===== src/rtl/seq_byte_packer.sv =====
// Serial-to-parallel word packer with a one-entry valid/ready holding register,
// plus a programmable bit-pattern detector with a saturating match counter.
module seq_byte_packer #(
  parameter int unsigned        WIDTH         = 8,
  parameter int unsigned        MATCH_W       = 4,
  parameter logic [MATCH_W-1:0] MATCH_PATTERN = 4'b1011,
  parameter int unsigned        CNT_W         = 8
) (
  input  logic             clk,
  input  logic             reset,
  input  logic             clear,
  input  logic             bit_in,
  input  logic             bit_valid,
  output logic [WIDTH-1:0] out_data,
  output logic             out_valid,
  input  logic             out_ready,
  output logic             overflow,
  output logic             match_pulse,
  output logic [CNT_W-1:0] match_count
);

  localparam int unsigned BC_W   = (WIDTH > 1) ? $clog2(WIDTH) : 1;
  localparam int unsigned FILL_W = $clog2(MATCH_W + 1);

  localparam logic [BC_W-1:0]   LAST_BIT = BC_W'(WIDTH - 1);
  localparam logic [FILL_W-1:0] FILL_MAX = FILL_W'(MATCH_W);
  localparam logic [FILL_W-1:0] FILL_ARM = FILL_W'(MATCH_W - 1);

  typedef enum logic {
    S_EMPTY = 1'b0,
    S_FULL  = 1'b1
  } state_t;

  state_t state;
  state_t state_next;

  // The oldest bit of each shifter is never observed, so only W-1 bits are stored.
  logic [WIDTH-2:0]   shift_reg;
  logic [BC_W-1:0]    bit_cnt;
  logic [MATCH_W-2:0] hist;
  logic [FILL_W-1:0]  fill;

  logic               word_done_c;
  logic [WIDTH-1:0]   next_word_c;
  logic [MATCH_W-1:0] hist_next_c;
  logic               match_c;
  logic               load_c;
  logic               drop_c;

  always_comb begin
    next_word_c = {shift_reg, bit_in};
    hist_next_c = {hist, bit_in};
    word_done_c = bit_valid && (bit_cnt == LAST_BIT);
    match_c     = bit_valid && (fill >= FILL_ARM) && (hist_next_c == MATCH_PATTERN);
  end

  // Shift path: word assembly and bit position.
  always_ff @(posedge clk or negedge reset) begin
    if (!reset) begin
      shift_reg <= '0;
      bit_cnt   <= '0;
    end else if (clear) begin
      shift_reg <= '0;
      bit_cnt   <= '0;
    end else if (bit_valid) begin
      shift_reg <= next_word_c[WIDTH-2:0];
      bit_cnt   <= word_done_c ? '0 : bit_cnt + BC_W'(1);
    end
  end

  // Pattern history runs on every accepted bit, independent of word boundaries.
  always_ff @(posedge clk or negedge reset) begin
    if (!reset) begin
      hist <= '0;
      fill <= '0;
    end else if (clear) begin
      hist <= '0;
      fill <= '0;
    end else if (bit_valid) begin
      hist <= hist_next_c[MATCH_W-2:0];
      if (fill != FILL_MAX) begin
        fill <= fill + FILL_W'(1);
      end
    end
  end

  always_ff @(posedge clk or negedge reset) begin
    if (!reset) begin
      match_pulse <= 1'b0;
      match_count <= '0;
    end else if (clear) begin
      match_pulse <= 1'b0;
      match_count <= '0;
    end else begin
      match_pulse <= match_c;
      if (match_c && (match_count != {CNT_W{1'b1}})) begin
        match_count <= match_count + CNT_W'(1);
      end
    end
  end

  always_ff @(posedge clk or negedge reset) begin
    if (!reset) begin
      state <= S_EMPTY;
    end else begin
      state <= state_next;
    end
  end

  always_comb begin
    state_next = state;
    if (clear) begin
      state_next = S_EMPTY;
    end else begin
      case (state)
        S_EMPTY: if (word_done_c) state_next = S_FULL;
        S_FULL:  if (out_ready && !word_done_c) state_next = S_EMPTY;
        default: state_next = S_EMPTY;
      endcase
    end
  end

  // A completed word loads when the slot is free or drains on the same edge.
  always_comb begin
    load_c = 1'b0;
    drop_c = 1'b0;
    if (!clear && word_done_c) begin
      if ((state == S_EMPTY) || out_ready) begin
        load_c = 1'b1;
      end else begin
        drop_c = 1'b1;
      end
    end
  end

  always_ff @(posedge clk or negedge reset) begin
    if (!reset) begin
      out_data <= '0;
    end else if (load_c) begin
      out_data <= next_word_c;
    end
  end

  always_ff @(posedge clk or negedge reset) begin
    if (!reset) begin
      overflow <= 1'b0;
    end else if (clear) begin
      overflow <= 1'b0;
    end else if (drop_c) begin
      overflow <= 1'b1;
    end
  end

  assign out_valid = (state == S_FULL);

endmodule


===== config.mk =====
export PLATFORM = ihp-sg13g2
export DESIGN_NAME = seq_byte_packer
export DESIGN_NICKNAME = d
export VERILOG_FILES = /design/src/rtl/seq_byte_packer.sv
export SDC_FILE = /design/constraint.sdc
export NUM_CORES = 1
export LEC_CHECK = 0
export ABC_CLOCK_PERIOD_IN_PS = 850
export BUFFER_PORTS_ARGS = -buffer_cell sg13g2_buf_2
export CAP_MARGIN = 20
export CORE_MARGIN = 20
export CORE_UTILIZATION = 50
export DETAILED_ROUTE_END_ITERATION = 10
export PLACE_DENSITY = 0.77
export SLEW_MARGIN = 15
export SYNTH_ARGS = -nofsm -noshare
export SYNTH_HDL_FRONTEND = slang
export SYNTH_SLANG_ARGS = --single-unit

===== constraint.sdc =====
create_clock -name clk -period 0.85 [get_ports clk]
set_input_delay 0.085 -clock clk [delete_from_list [all_inputs] [get_ports clk]]
set_output_delay 0.085 -clock clk [all_outputs]
set_load 0.1 [all_outputs]

Yosys cells after proc, flatten, opt, wreduce, memory -nomap -nowiden
Cells that the tools add are included.

word-level totals
  register bits after elaboration = 35
  input bits = 6
  output and inout bits = 19
  logic and storage cells = 55

cells by class
  add/sub/neg operators = 3
  $lt $le $gt $ge = 1
  eq/ne operators = 4
  multiplexer cells = 23
  bitwise gates (word level) = 1
  reduce and logical (&&, ||, !) cells = 14

operators by type and width
  kind                   count
  $mux W3                8
  $mux W8                2
  $mux W7                2
  $mux W1                10
  $add A8 B1 Y8 const B  1
  $ne A8 B8 Y1 const B   1
  $reduce_bool A2 Y1     4
  $add A3 B1 Y3 const B  2
  $logic_and A1 B1 Y1    6
  $eq A4 B4 Y1 const B   1
  $eq A3 B3 Y1 const B   1
  $ge A3 B2 Y1 const B   1
  $ne A3 B3 Y1 const B   1
  $logic_not A1 Y1       2
  $pmux W1 S2            1
  $reduce_and A2 Y1      1
  $logic_or A1 B1 Y1     1
  $not A1 Y1             1

Logic depth before layout (Yosys ltp)
Gate-level depths: netlist (run 1).

  word-level depth = 7
  gate-level depth with buffers = 6
  mapped depth without buffers = 4

Worst setup path before layout (run 1)
OpenSTA, ideal clock, no wires.

  path kind = register -> register
  start = reg match_count[4]
  end = reg match_count[1]
  setup time = 125 ps
  arrival = 1105 ps
  data required time = 725 ps
  path slack = -380 ps
  stages on the path, launching flop included = 5
  buffers on the path = 0
  period minus slack after synthesis = 1230 ps
  cells stage by stage = dfrbpq_1 nand4_1 o21ai_1 or3_1 a21oi_2

on the way
  word-level cells in the longest chain between the ends = 3

ends and longest elaborated chain
  item                                 line  RTL
  start, declared                      19    output logic [CNT_W-1:0] match_count
  start signal, assigned               97    match_count <= match_count + CNT_W'(1);
  $ne A8 B8 Y1                         96    if (match_c && (match_count != {CNT_W{1'b1}})) begin
  $logic_and A1 B1 Y1                  96
  $reduce_bool A2 Y1 (no source line)  -

No other way between the ends.
A chain may end at the register's enable or synchronous reset.

==> impl_metrics.ini, run 1 <==
[status]
status = finished with violations
violations = negative setup slack

[sta]
slew_headroom_pct = 91.2
setup_tns_ns = -1.07
max_freq_mhz = 1020
setup_viol = 16
clock_skew_ns = 0.00639
min_period_ns = 0.984
post-route-period-util_pct = 116
rsz0062_at_grt = true
hold_viol = 0
finalMaxSlewViolations = 0
drv_fanout = 0
fin_ws_ns = -0.134
worst_pin_slew_ns = 0.221

[critical_path]
cp.arrival_ns = 1.08
r2r_slack_ns = -0.13
cp-end-kind = register
crit_path_start_kind = register
worstPathMaxFanout = 4
setup.worst_path.start = shift_reg[1]$_DFFE_PN0P_
worstSetupPathType = reg2reg
max_stage_delay_ns = 0.24
slowest_stage = or3_2
cp_cell_sequence = nand3b_1, or3_2, nor4_2, mux2_1
crit-reg2reg-launch = shift_reg[1]$_DFFE_PN0P_
crit_required_ns = 0.95

[floorplan]
die_h_um = 113
io_pins = 25
core_mm2 = 0.00496
die-area_mm2 = 0.0128
die_w_um = 113
nWellTaps = 0
initial_utilization_pct = 53.9
std_cell_rows = 18

[synthesis]
syn_area_mm2 = 0.00268
syn_nets = 140
yosysTopAreaCellShare_pct = 58.6
ys_top_cells_by_area = dfrbpq_1 (59%), mux2_1 (6.8%), a21oi_1 (4.4%)
seq_area_frac_synth_pct = 58.6
avgSynthCellArea_um2 = 20.0
ys_types = 27
yosysWarnings = 1
syn_inst = 134
yosys_most_used_dff = dfrbpq_1
yosysTopAreaCell = dfrbpq_1
ys_ff_latch = 32

[place]
dp_hpwl_mm = 3.47
placed_area_mm2 = 0.00312
gp_congestion = 0.490
dp_cells = 184
post-place-ws_ns = -0.0890
portBuffers = 24

[cts]
h-tree-depth = 3
cts_buffers = 9
clock-sinks = 32
cts_tree = done
ctsHoldBuffers = 0
clockBufferDepth = 2
clk_latency_ns = 0.22
clock-root-buffer = buf_4
clkTransAtPathRegs_ns = 0.04

[global_route]
grt_pass1_wl_mm = 7.39
grt_pass1_vias = 1198
grt.overflow.total = 0
grt_use_total_pct = 5.47
grt_max_degree = 9
antenna_found_initial = 0

[drt]
post-route-drc-count = 0
wire_per_inst_um = 23.4
viasPerCell = 5.65
drtIter0Drc = 48
postRouteAntennaNets = 0
vias = 1136
first_pass_iters = 4
drt-total-wl_mm = 4.71

[cells_and_area]
nFillCells = 230
diodes = 0
synthToLayoutAreaGrowth_pct = 25.9
final_common_cell = buf_1
fin_nets = 203
drive_above_1_share_pct = 28.9
multiInputGateArea_mm2 = 0.00101
layout_common_cells = buf_1 (34), dfrbpq_1 (23), buf_2 (22)
fin_area_mm2 = 0.00337
register_area_mm2 = 0.00158
instances_no_fill = 201

[job]
drv_cap = 0

[power_and_ir_drop]
ir_worst_vdd_mv = 10.2
power.total_mw = 3.01
power-per-cell-area_mw_per_mm2 = 893
p_leak_nw = 121

[min_path]
hp-start = out_ready
hold_class = in2reg
## metrics by stage
step	hold WS [ns]	utilization (%)
after CTS	0.103	67.0
final	0.106	67.9
after floorplan	0.182	-
after detailed placement	0.294	62.9
after global routing	0.0968	67.9
after global placement	0.280	62.9
## routing by layer
metal | routed length, µm | vias to the layer above | GRT usage (%)
Metal1 | - | 615 | -
Metal2 | 2890 | 508 | 15.3
Metal3 | 1760 | 13 | 7.58
Metal4 | 65 | 0 | 0
Metal5 | 0 | - | 0
## path summary, 6_finish.rpt
path | endpoint | cells past startpoint
hold / removal | out_valid$_DFF_PN0_ | 3
setup reg to reg | match_count[3]$_DFFE_PN0P_ | 4
min in group asynchronous | fill[2]$_DFFE_PN0P_ | 1
hold reg to reg | overflow$_DFFE_PN0P_ | 2
max in group asynchronous | out_data[4]$_DFFE_PN0P_ | 2
setup / recovery | match_count[3]$_DFFE_PN0P_ | 4
## Yosys cell counts (2+ instances only)
cell type,n
dfrbpq_1,32
a21oi_1,13
nand2b_1,12
nand2_1,11
mux2_1,10
nor2_1,10
o21ai_1,7
or3_1,5
nand3_1,4
xor2_1,4
nor2b_1,3
buf_1,2
buf_4,2
buf_8,2
inv_1,2
nand3b_1,2
nand4_1,2
nor2_2,2
## where the power goes
part	internal, mW	switching, mW
Clock	0.466	0.351
Sequential	2.06	0.00605
Combinational	0.0569	0.0675
Total	2.58	0.424
## repair_timing
| action | in CTS | in global routing |
|---|---|---|
| setup buffers | 3 | 1 |
| resized for setup | 1 | 9 |
| hold endpoints to repair | 0 | 0 |
| setup endpoints to repair | 17 | 22 |
| pin swaps | 1 | 7 |
## cell families (layout without fill, tap and decap cells)
group / Yosys count / after routing / synth area share [%]
AO/OA/AOI/OAI: 22 / 22 / 7.80
buffers and inverters: 9 / 76 / 4.14
XOR/XNOR: 5 / 5 / 2.71
AND/OR/NAND/NOR: 55 / 55 / 19.3
flip-flops: 32 / 32 / 58.6
multiplexers: 11 / 11 / 7.53
## layout make-up
| class | count | share of cell area [%] |
|---|---|---|
| clock buffer | 15 | 5.17 |
| inverter | 2 | 0.323 |
| multi-input combinational | 93 | 30.0 |
| sequential | 32 | 47.0 |
| timing repair buffer | 59 | 17.4 |
## critical path, delay by kind of cell, from the launching register on
kind | cells | cell delay, ns
DFF | 1 | 0.18
muxes | 1 | 0.18
and+or+nand+nor | 3 | 0.50
Note: power is estimated with default switching activity, not from simulation.
==> run 2: changes to the inputs <==
--- a/config.mk
+++ b/config.mk
@@ -6,12 +6,14 @@
 export NUM_CORES = 1
 export LEC_CHECK = 0
 export ABC_CLOCK_PERIOD_IN_PS = 850
-export BUFFER_PORTS_ARGS = -buffer_cell sg13g2_buf_2
+export BUFFER_PORTS_ARGS = -buffer_cell sg13g2_buf_4
 export CAP_MARGIN = 20
+export CELL_PAD_IN_SITES_DETAIL_PLACEMENT = 1
+export CELL_PAD_IN_SITES_GLOBAL_PLACEMENT = 2
 export CORE_MARGIN = 20
-export CORE_UTILIZATION = 50
+export CORE_UTILIZATION = 35
 export DETAILED_ROUTE_END_ITERATION = 10
-export PLACE_DENSITY = 0.77
+export PLACE_DENSITY_LB_ADDON = 0.1
 export SLEW_MARGIN = 15
 export SYNTH_ARGS = -nofsm -noshare
 export SYNTH_HDL_FRONTEND = slang
==> run 2 against run 1 <==
- the run still ends with negative setup slack unresolved
- count of clock-buffer cells in the layout is 1 higher
- combinational power is 6% higher
- first-iteration DRC count is 31% lower
- critical path depth stayed put
- total power is 1.8% higher
- flip-flop and latch count stayed put
- setup slack better by 0.0018 ns
- cell area is 4.3% higher
- clock skew is 0.0029 ns lower
- register-to-register slack hardly changed
- cell count is 4.0% higher
- largest power group unchanged
==> impl_metrics.ini, run 2 (same netlist as run 1, synthesis figures left out) <==
[status]
status = finished with violations
violations = negative setup slack

[global_route]
grt_pass1_vias = 1279
antenna_found_initial = 0
grt.overflow.total = 0
grt_pass1_wl_mm = 8.15
grt_use_total_pct = 4.65
grt_max_degree = 9

[critical_path]
r2r_slack_ns = -0.13
max_stage_delay_ns = 0.21
cp.arrival_ns = 1.09
rr_endpoint = match_count[3]$_DFFE_PN0P_
setup.worst_path.start = shift_reg[1]$_DFFE_PN0P_
crit_path_start_kind = register
slowest_stage = or3_1
crit_end = match_count[3]$_DFFE_PN0P_
worstSetupPathType = reg2reg
worstPathMaxFanout = 5
cp_cell_sequence = nand3b_1, or3_1, nor4_2, mux2_1
crit_required_ns = 0.95
cp-end-kind = register
reg2reg_depth = 4
crit-reg2reg-launch = shift_reg[1]$_DFFE_PN0P_

[sta]
whs_ns = 0.0907
clock_skew_ns = 0.00347
worst_pin_slew_ns = 0.236
hold_viol = 0
drv_fanout = 0
setup_tns_ns = -0.933
rsz0062_at_grt = true
min_period_ns = 0.983
post-route-period-util_pct = 116
finalMaxSlewViolations = 0
max_freq_mhz = 1020
setup_viol = 16
slew_headroom_pct = 90.6
fin_ws_ns = -0.133

[drt]
first_pass_iters = 4
post-route-drc-count = 0
postRouteAntennaNets = 0
vias = 1183
wire_per_inst_um = 24.8
drt-total-wl_mm = 5.19
viasPerCell = 5.66
drtIter0Drc = 33

[job]
drv_cap = 0

[floorplan]
die_w_um = 127
die-area_mm2 = 0.0162
io_pins = 25
initial_utilization_pct = 37.0
std_cell_rows = 22
die_h_um = 127
core_mm2 = 0.00722
nWellTaps = 0

[power_and_ir_drop]
ir_worst_vdd_mv = 3.83
comb_power_share_pct = 4.3
p_leak_nw = 235
power-per-cell-area_mw_per_mm2 = 872
switchingPower_mw = 0.461
p_sw_share_pct = 15.1
pwr-share-clk_pct = 28.2
sequentialPowerShare_pct = 67.5
intPower_mw = 2.60

[cells_and_area]
final_common_cell = buf_1
synthToLayoutAreaGrowth_pct = 31.3
finish.utilization_pct = 48.6
layout_common_cells = buf_1 (43), buf_4 (33), dfrbpq_1 (21)
drive_above_1_share_pct = 28.2
nFillCells = 481
diodes = 0
fin_nets = 210

[cts]
cts_tree = done
clockBufferDepth = 2
clkTransAtPathRegs_ns = 0.04
clock-sinks = 32
clock-root-buffer = buf_4
h-tree-depth = 3
cts_buffers = 9
clk_latency_ns = 0.22

[place]
gp_congestion = 0.471
dp_hpwl_mm = 3.78
portBuffers = 24

[min_path]
hold_class = in2async
run 2: cell types whose count changed in the layout (fill, tap and decap cells not counted), moves of 2 or more:
cell,previous run,this run
buf_2,22,2
a21oi_1,12,10
buf_1,34,43
buf_4,12,33
a21oi_2,2,4
buf_8,6,3
dfrbpq_1,23,21
dfrbpq_2,9,11
run 2: timing repair:
action | 4_1_cts | 5_1_grt
resized for setup | 4 | 4
hold endpoints to repair | 0 | 2
pin swaps | 6 | 2
hold buffers | 0 | 1
cloned | 0 | 0
endpoints found under the setup margin | 16 | 17
setup buffers | 6 | 1
run 2: cell type report:
class,count,area (µm²),share of cell area [%]
inverters,2,10.9,0.310
flip-flops and latches,32,1590,45.2
clock buffers,16,181,5.16
repair buffers,66,715,20.3
multi-input cells,93,1020,29.0
run 2: power by group through the flow:
stage | sequential (mW) | combinational, mW | clock, mW
2_1_floorplan | 2.10 | 0.0536 | 0
3_3_place_gp | 2.09 | 0.118 | 0
3_5_place_dp | 2.09 | 0.124 | 0
4_1_cts | 2.07 | 0.129 | 0.883
5_1_grt | 2.07 | 0.143 | 0.958
6_report | 2.07 | 0.131 | 0.863
run 2: worst min-delay path by stage:
| stage | slack, ns | cells past startpoint | end |
|---|---|---|---|
| 6_report | 0.09 | 1 | match_count[0]$_DFFE_PN0P_ |
| 5_1_grt | 0.07 | 1 | match_count[0]$_DFFE_PN0P_ |
| 4_1_cts | 0.0009 | 2 | match_count[1]$_DFFE_PN0P_ |
| 3_5_place_dp | 0.24 | 2 | match_count[1]$_DFFE_PN0P_ |
| 3_3_place_gp | 0.23 | 2 | match_count[1]$_DFFE_PN0P_ |
| 2_1_floorplan | 0.18 | 0 | bit_cnt[0]$_DFFE_PN0P_ |
run 2: critical path, delay by kind of cell, from the launching register on:
family,cells,cell delay [ns]
DFF,1,0.18
muxes,1,0.19
and+or+nand+nor,3,0.49
run 2: routing by layer:
| metal | up-vias | part of all wire [%] | wire (µm) | global-route usage (%) |
|---|---|---|---|---|
| Metal2 | 550 | 59 | 3080 | 12.6 |
| Metal1 | 627 | - | - | - |
| Metal3 | 6 | 40 | 2070 | 6.77 |
| Metal5 | - | 0 | 0 | 0 |
| Metal4 | 0 | 0.62 | 32 | 0 |
run 2: through the flow:
step,power [mW],cells,area [µm²],setup slack [ns]
detailed placement,2.21,186,3230,-0.154
finish,3.06,209,3510,-0.133
CTS,3.08,208,3480,-0.154
floorplan,2.15,134,2690,-0.171
global placement,2.21,186,3230,-0.106
global route,3.17,209,3510,-0.195
==> run 3: changes to the inputs <==
--- a/config.mk
+++ b/config.mk
@@ -10,6 +10,7 @@
 export CAP_MARGIN = 20
 export CELL_PAD_IN_SITES_DETAIL_PLACEMENT = 1
 export CELL_PAD_IN_SITES_GLOBAL_PLACEMENT = 2
+export CORE_ASPECT_RATIO = 1.2
 export CORE_MARGIN = 20
 export CORE_UTILIZATION = 35
 export DETAILED_ROUTE_END_ITERATION = 10
==> run 3 against run 2 <==
- the flow still finishes with violations (negative setup slack)
- die area increased by 0.18%
- clock skew increased by 0.0015 ns
- clock power decreased by 2.7%
- sequential share of layout area increased by 0.56 points
- register-to-register slack improved by 0.02 ns
- core utilization decreased by 0.44 points
- critical path depth increased by 1
- flip-flop and latch count unchanged
- non-clock buffer count decreased by 2
- hold slack got worse by 0.064 ns
- wire length decreased by 4.7%
- critical endpoint is now match_count[6]$_DFFE_PN0P_
- largest cell class unchanged
==> impl_metrics.ini, run 3 (same netlist as run 1, synthesis figures left out) <==
[cells_and_area]
multiInputGateArea_mm2 = 0.00101
synthToLayoutAreaGrowth_pct = 29.4
register_area_mm2 = 0.00158
drive_above_1_share_pct = 27.5
fin_nets = 208
fin_area_mm2 = 0.00346
final_common_cell = buf_1
layout_common_cells = buf_1 (41), buf_4 (33), dfrbpq_1 (23), nand2b_1 (12), a21oi_1 (12)
diodes = 0
nFillCells = 502

[critical_path]
slowest_stage = or3_2
worst-path-buf-inv = 1
crit_path_start_kind = register
cp.arrival_ns = 1.06
max_stage_delay_ns = 0.23
worstPathMaxFanout = 7
critPathTopFamily = simple AND/OR/NAND/NOR gates
worstSetupPathType = reg2reg
cp-end-kind = register
cp_cell_sequence = nand3b_1, or3_2, buf_8, nor2_2, mux2_1
crit_required_ns = 0.95

[cts]
clockBufferDepth = 2
clk_latency_ns = 0.22
postCtsSetupBuffers = 0
cts_tree = done
clkTransAtPathRegs_ns = 0.04
cts_buffers = 9
clock-sinks = 32
h-tree-depth = 3
ctsHoldBuffers = 0
clock-root-buffer = buf_4

[sta]
drv_fanout = 0
max_freq_mhz = 1040
fin_ws_ns = -0.114
finalMaxSlewViolations = 0
hold_viol = 0
post-route-period-util_pct = 113
setup_viol = 9
setup_tns_ns = -0.756
clock_skew_ns = 0.00500
slew_headroom_pct = 93.3
rsz0062_at_grt = true
min_period_ns = 0.964
worst_pin_slew_ns = 0.168

[drt]
first_pass_iters = 4
postRouteAntennaNets = 0
wire_per_inst_um = 23.9
vias = 1155
viasPerCell = 5.58
post-route-drc-count = 0
drt-total-wl_mm = 4.94
drtIter0Drc = 63

[floorplan]
std_cell_rows = 24
die_w_um = 120
die_h_um = 136
die-area_mm2 = 0.0163
nWellTaps = 0
core_mm2 = 0.00719
initial_utilization_pct = 37.2
io_pins = 25

[place]
dp_hpwl_mm = 3.86
gp_congestion = 0.491
placed_area_mm2 = 0.00326
post-place-ws_ns = -0.148
portBuffers = 24

[power_and_ir_drop]
sequentialPowerShare_pct = 68.3
p_sw_share_pct = 14.3
p_leak_nw = 231
pwr-share-clk_pct = 27.8
power-per-cell-area_mw_per_mm2 = 874
comb_power_share_pct = 3.9
ir_worst_vdd_mv = 5.57
intPower_mw = 2.59
switchingPower_mw = 0.433

[global_route]
antenna_found_initial = 0
grt_max_degree = 9
grt.overflow.total = 0
grt_use_total_pct = 4.61
grt_pass1_vias = 1265
grt_pass1_wl_mm = 7.96

[status]
status = finished with violations
violations = negative setup slack

[job]
drv_cap = 0

[min_path]
hold_class = in2reg
run 3: through the flow:
stage | utilization [%] | hold slack, ns | power (mW) | std cells
after floorplan | - | 0.182 | 2.15 | 134
after global placement | 45.3 | 0.248 | 2.21 | 191
after detailed placement | 45.3 | 0.252 | 2.21 | 191
after CTS | 48.1 | 0.0180 | 3.06 | 207
after global routing | 48.2 | 0.00377 | 3.15 | 207
final | 48.2 | 0.0264 | 3.03 | 207
run 3: worst paths after layout:
kind | startpoint | slack [ns] | endpoint | cells after the start
setup / recovery | shift_reg[1]$_DFFE_PN0P_ | -0.11 | match_count[6]$_DFFE_PN0P_ | 5
hold / removal | clear | 0.03 | bit_cnt[1]$_DFFE_PN0P_ | 2
setup reg to reg | shift_reg[1]$_DFFE_PN0P_ | -0.11 | match_count[6]$_DFFE_PN0P_ | 5
hold reg to reg | overflow$_DFFE_PN0P_ | 0.30 | overflow$_DFFE_PN0P_ | 2
max in group asynchronous | reset | 0.54 | fill[2]$_DFFE_PN0P_ | 2
min in group asynchronous | reset | 0.08 | match_count[0]$_DFFE_PN0P_ | 1
run 3: power groups by stage:
stage | combinational (mW) | sequential, mW | clock (mW)
after floorplan | 0.0536 | 2.10 | 0
after global placement | 0.116 | 2.09 | 0
after detailed placement | 0.120 | 2.09 | 0
after CTS | 0.121 | 2.07 | 0.875
after global routing | 0.133 | 2.07 | 0.950
final | 0.119 | 2.07 | 0.840
run 3: layout make-up:
class | instances | area share, %
sequential | 32 | 45.7
multi-input combinational | 93 | 29.1
timing repair buffer | 64 | 19.6
clock buffer | 16 | 5.24
inverter | 2 | 0.314
run 3: repair_timing:
action,4_1_cts,5_1_grt
cloned,0,0
endpoints found under the setup margin,16,18
gates resized for setup,3,3
pin swaps,6,2
run 3: per-layer routing:
metal	wire length [µm]	vias to the layer above	GRT usage, %
Metal1	-	625	-
Metal2	2750	509	12.3
Metal3	2070	21	6.74
Metal4	119	0	0.180
Metal5	0	-	0
run 3: worst register-to-register path: stages (launching register included):
cell      delay, ns
dfrbpq_1       0.18
nand3b_1       0.10
or3_2          0.23
buf_8          0.11
nor2_2         0.06
mux2_1         0.17
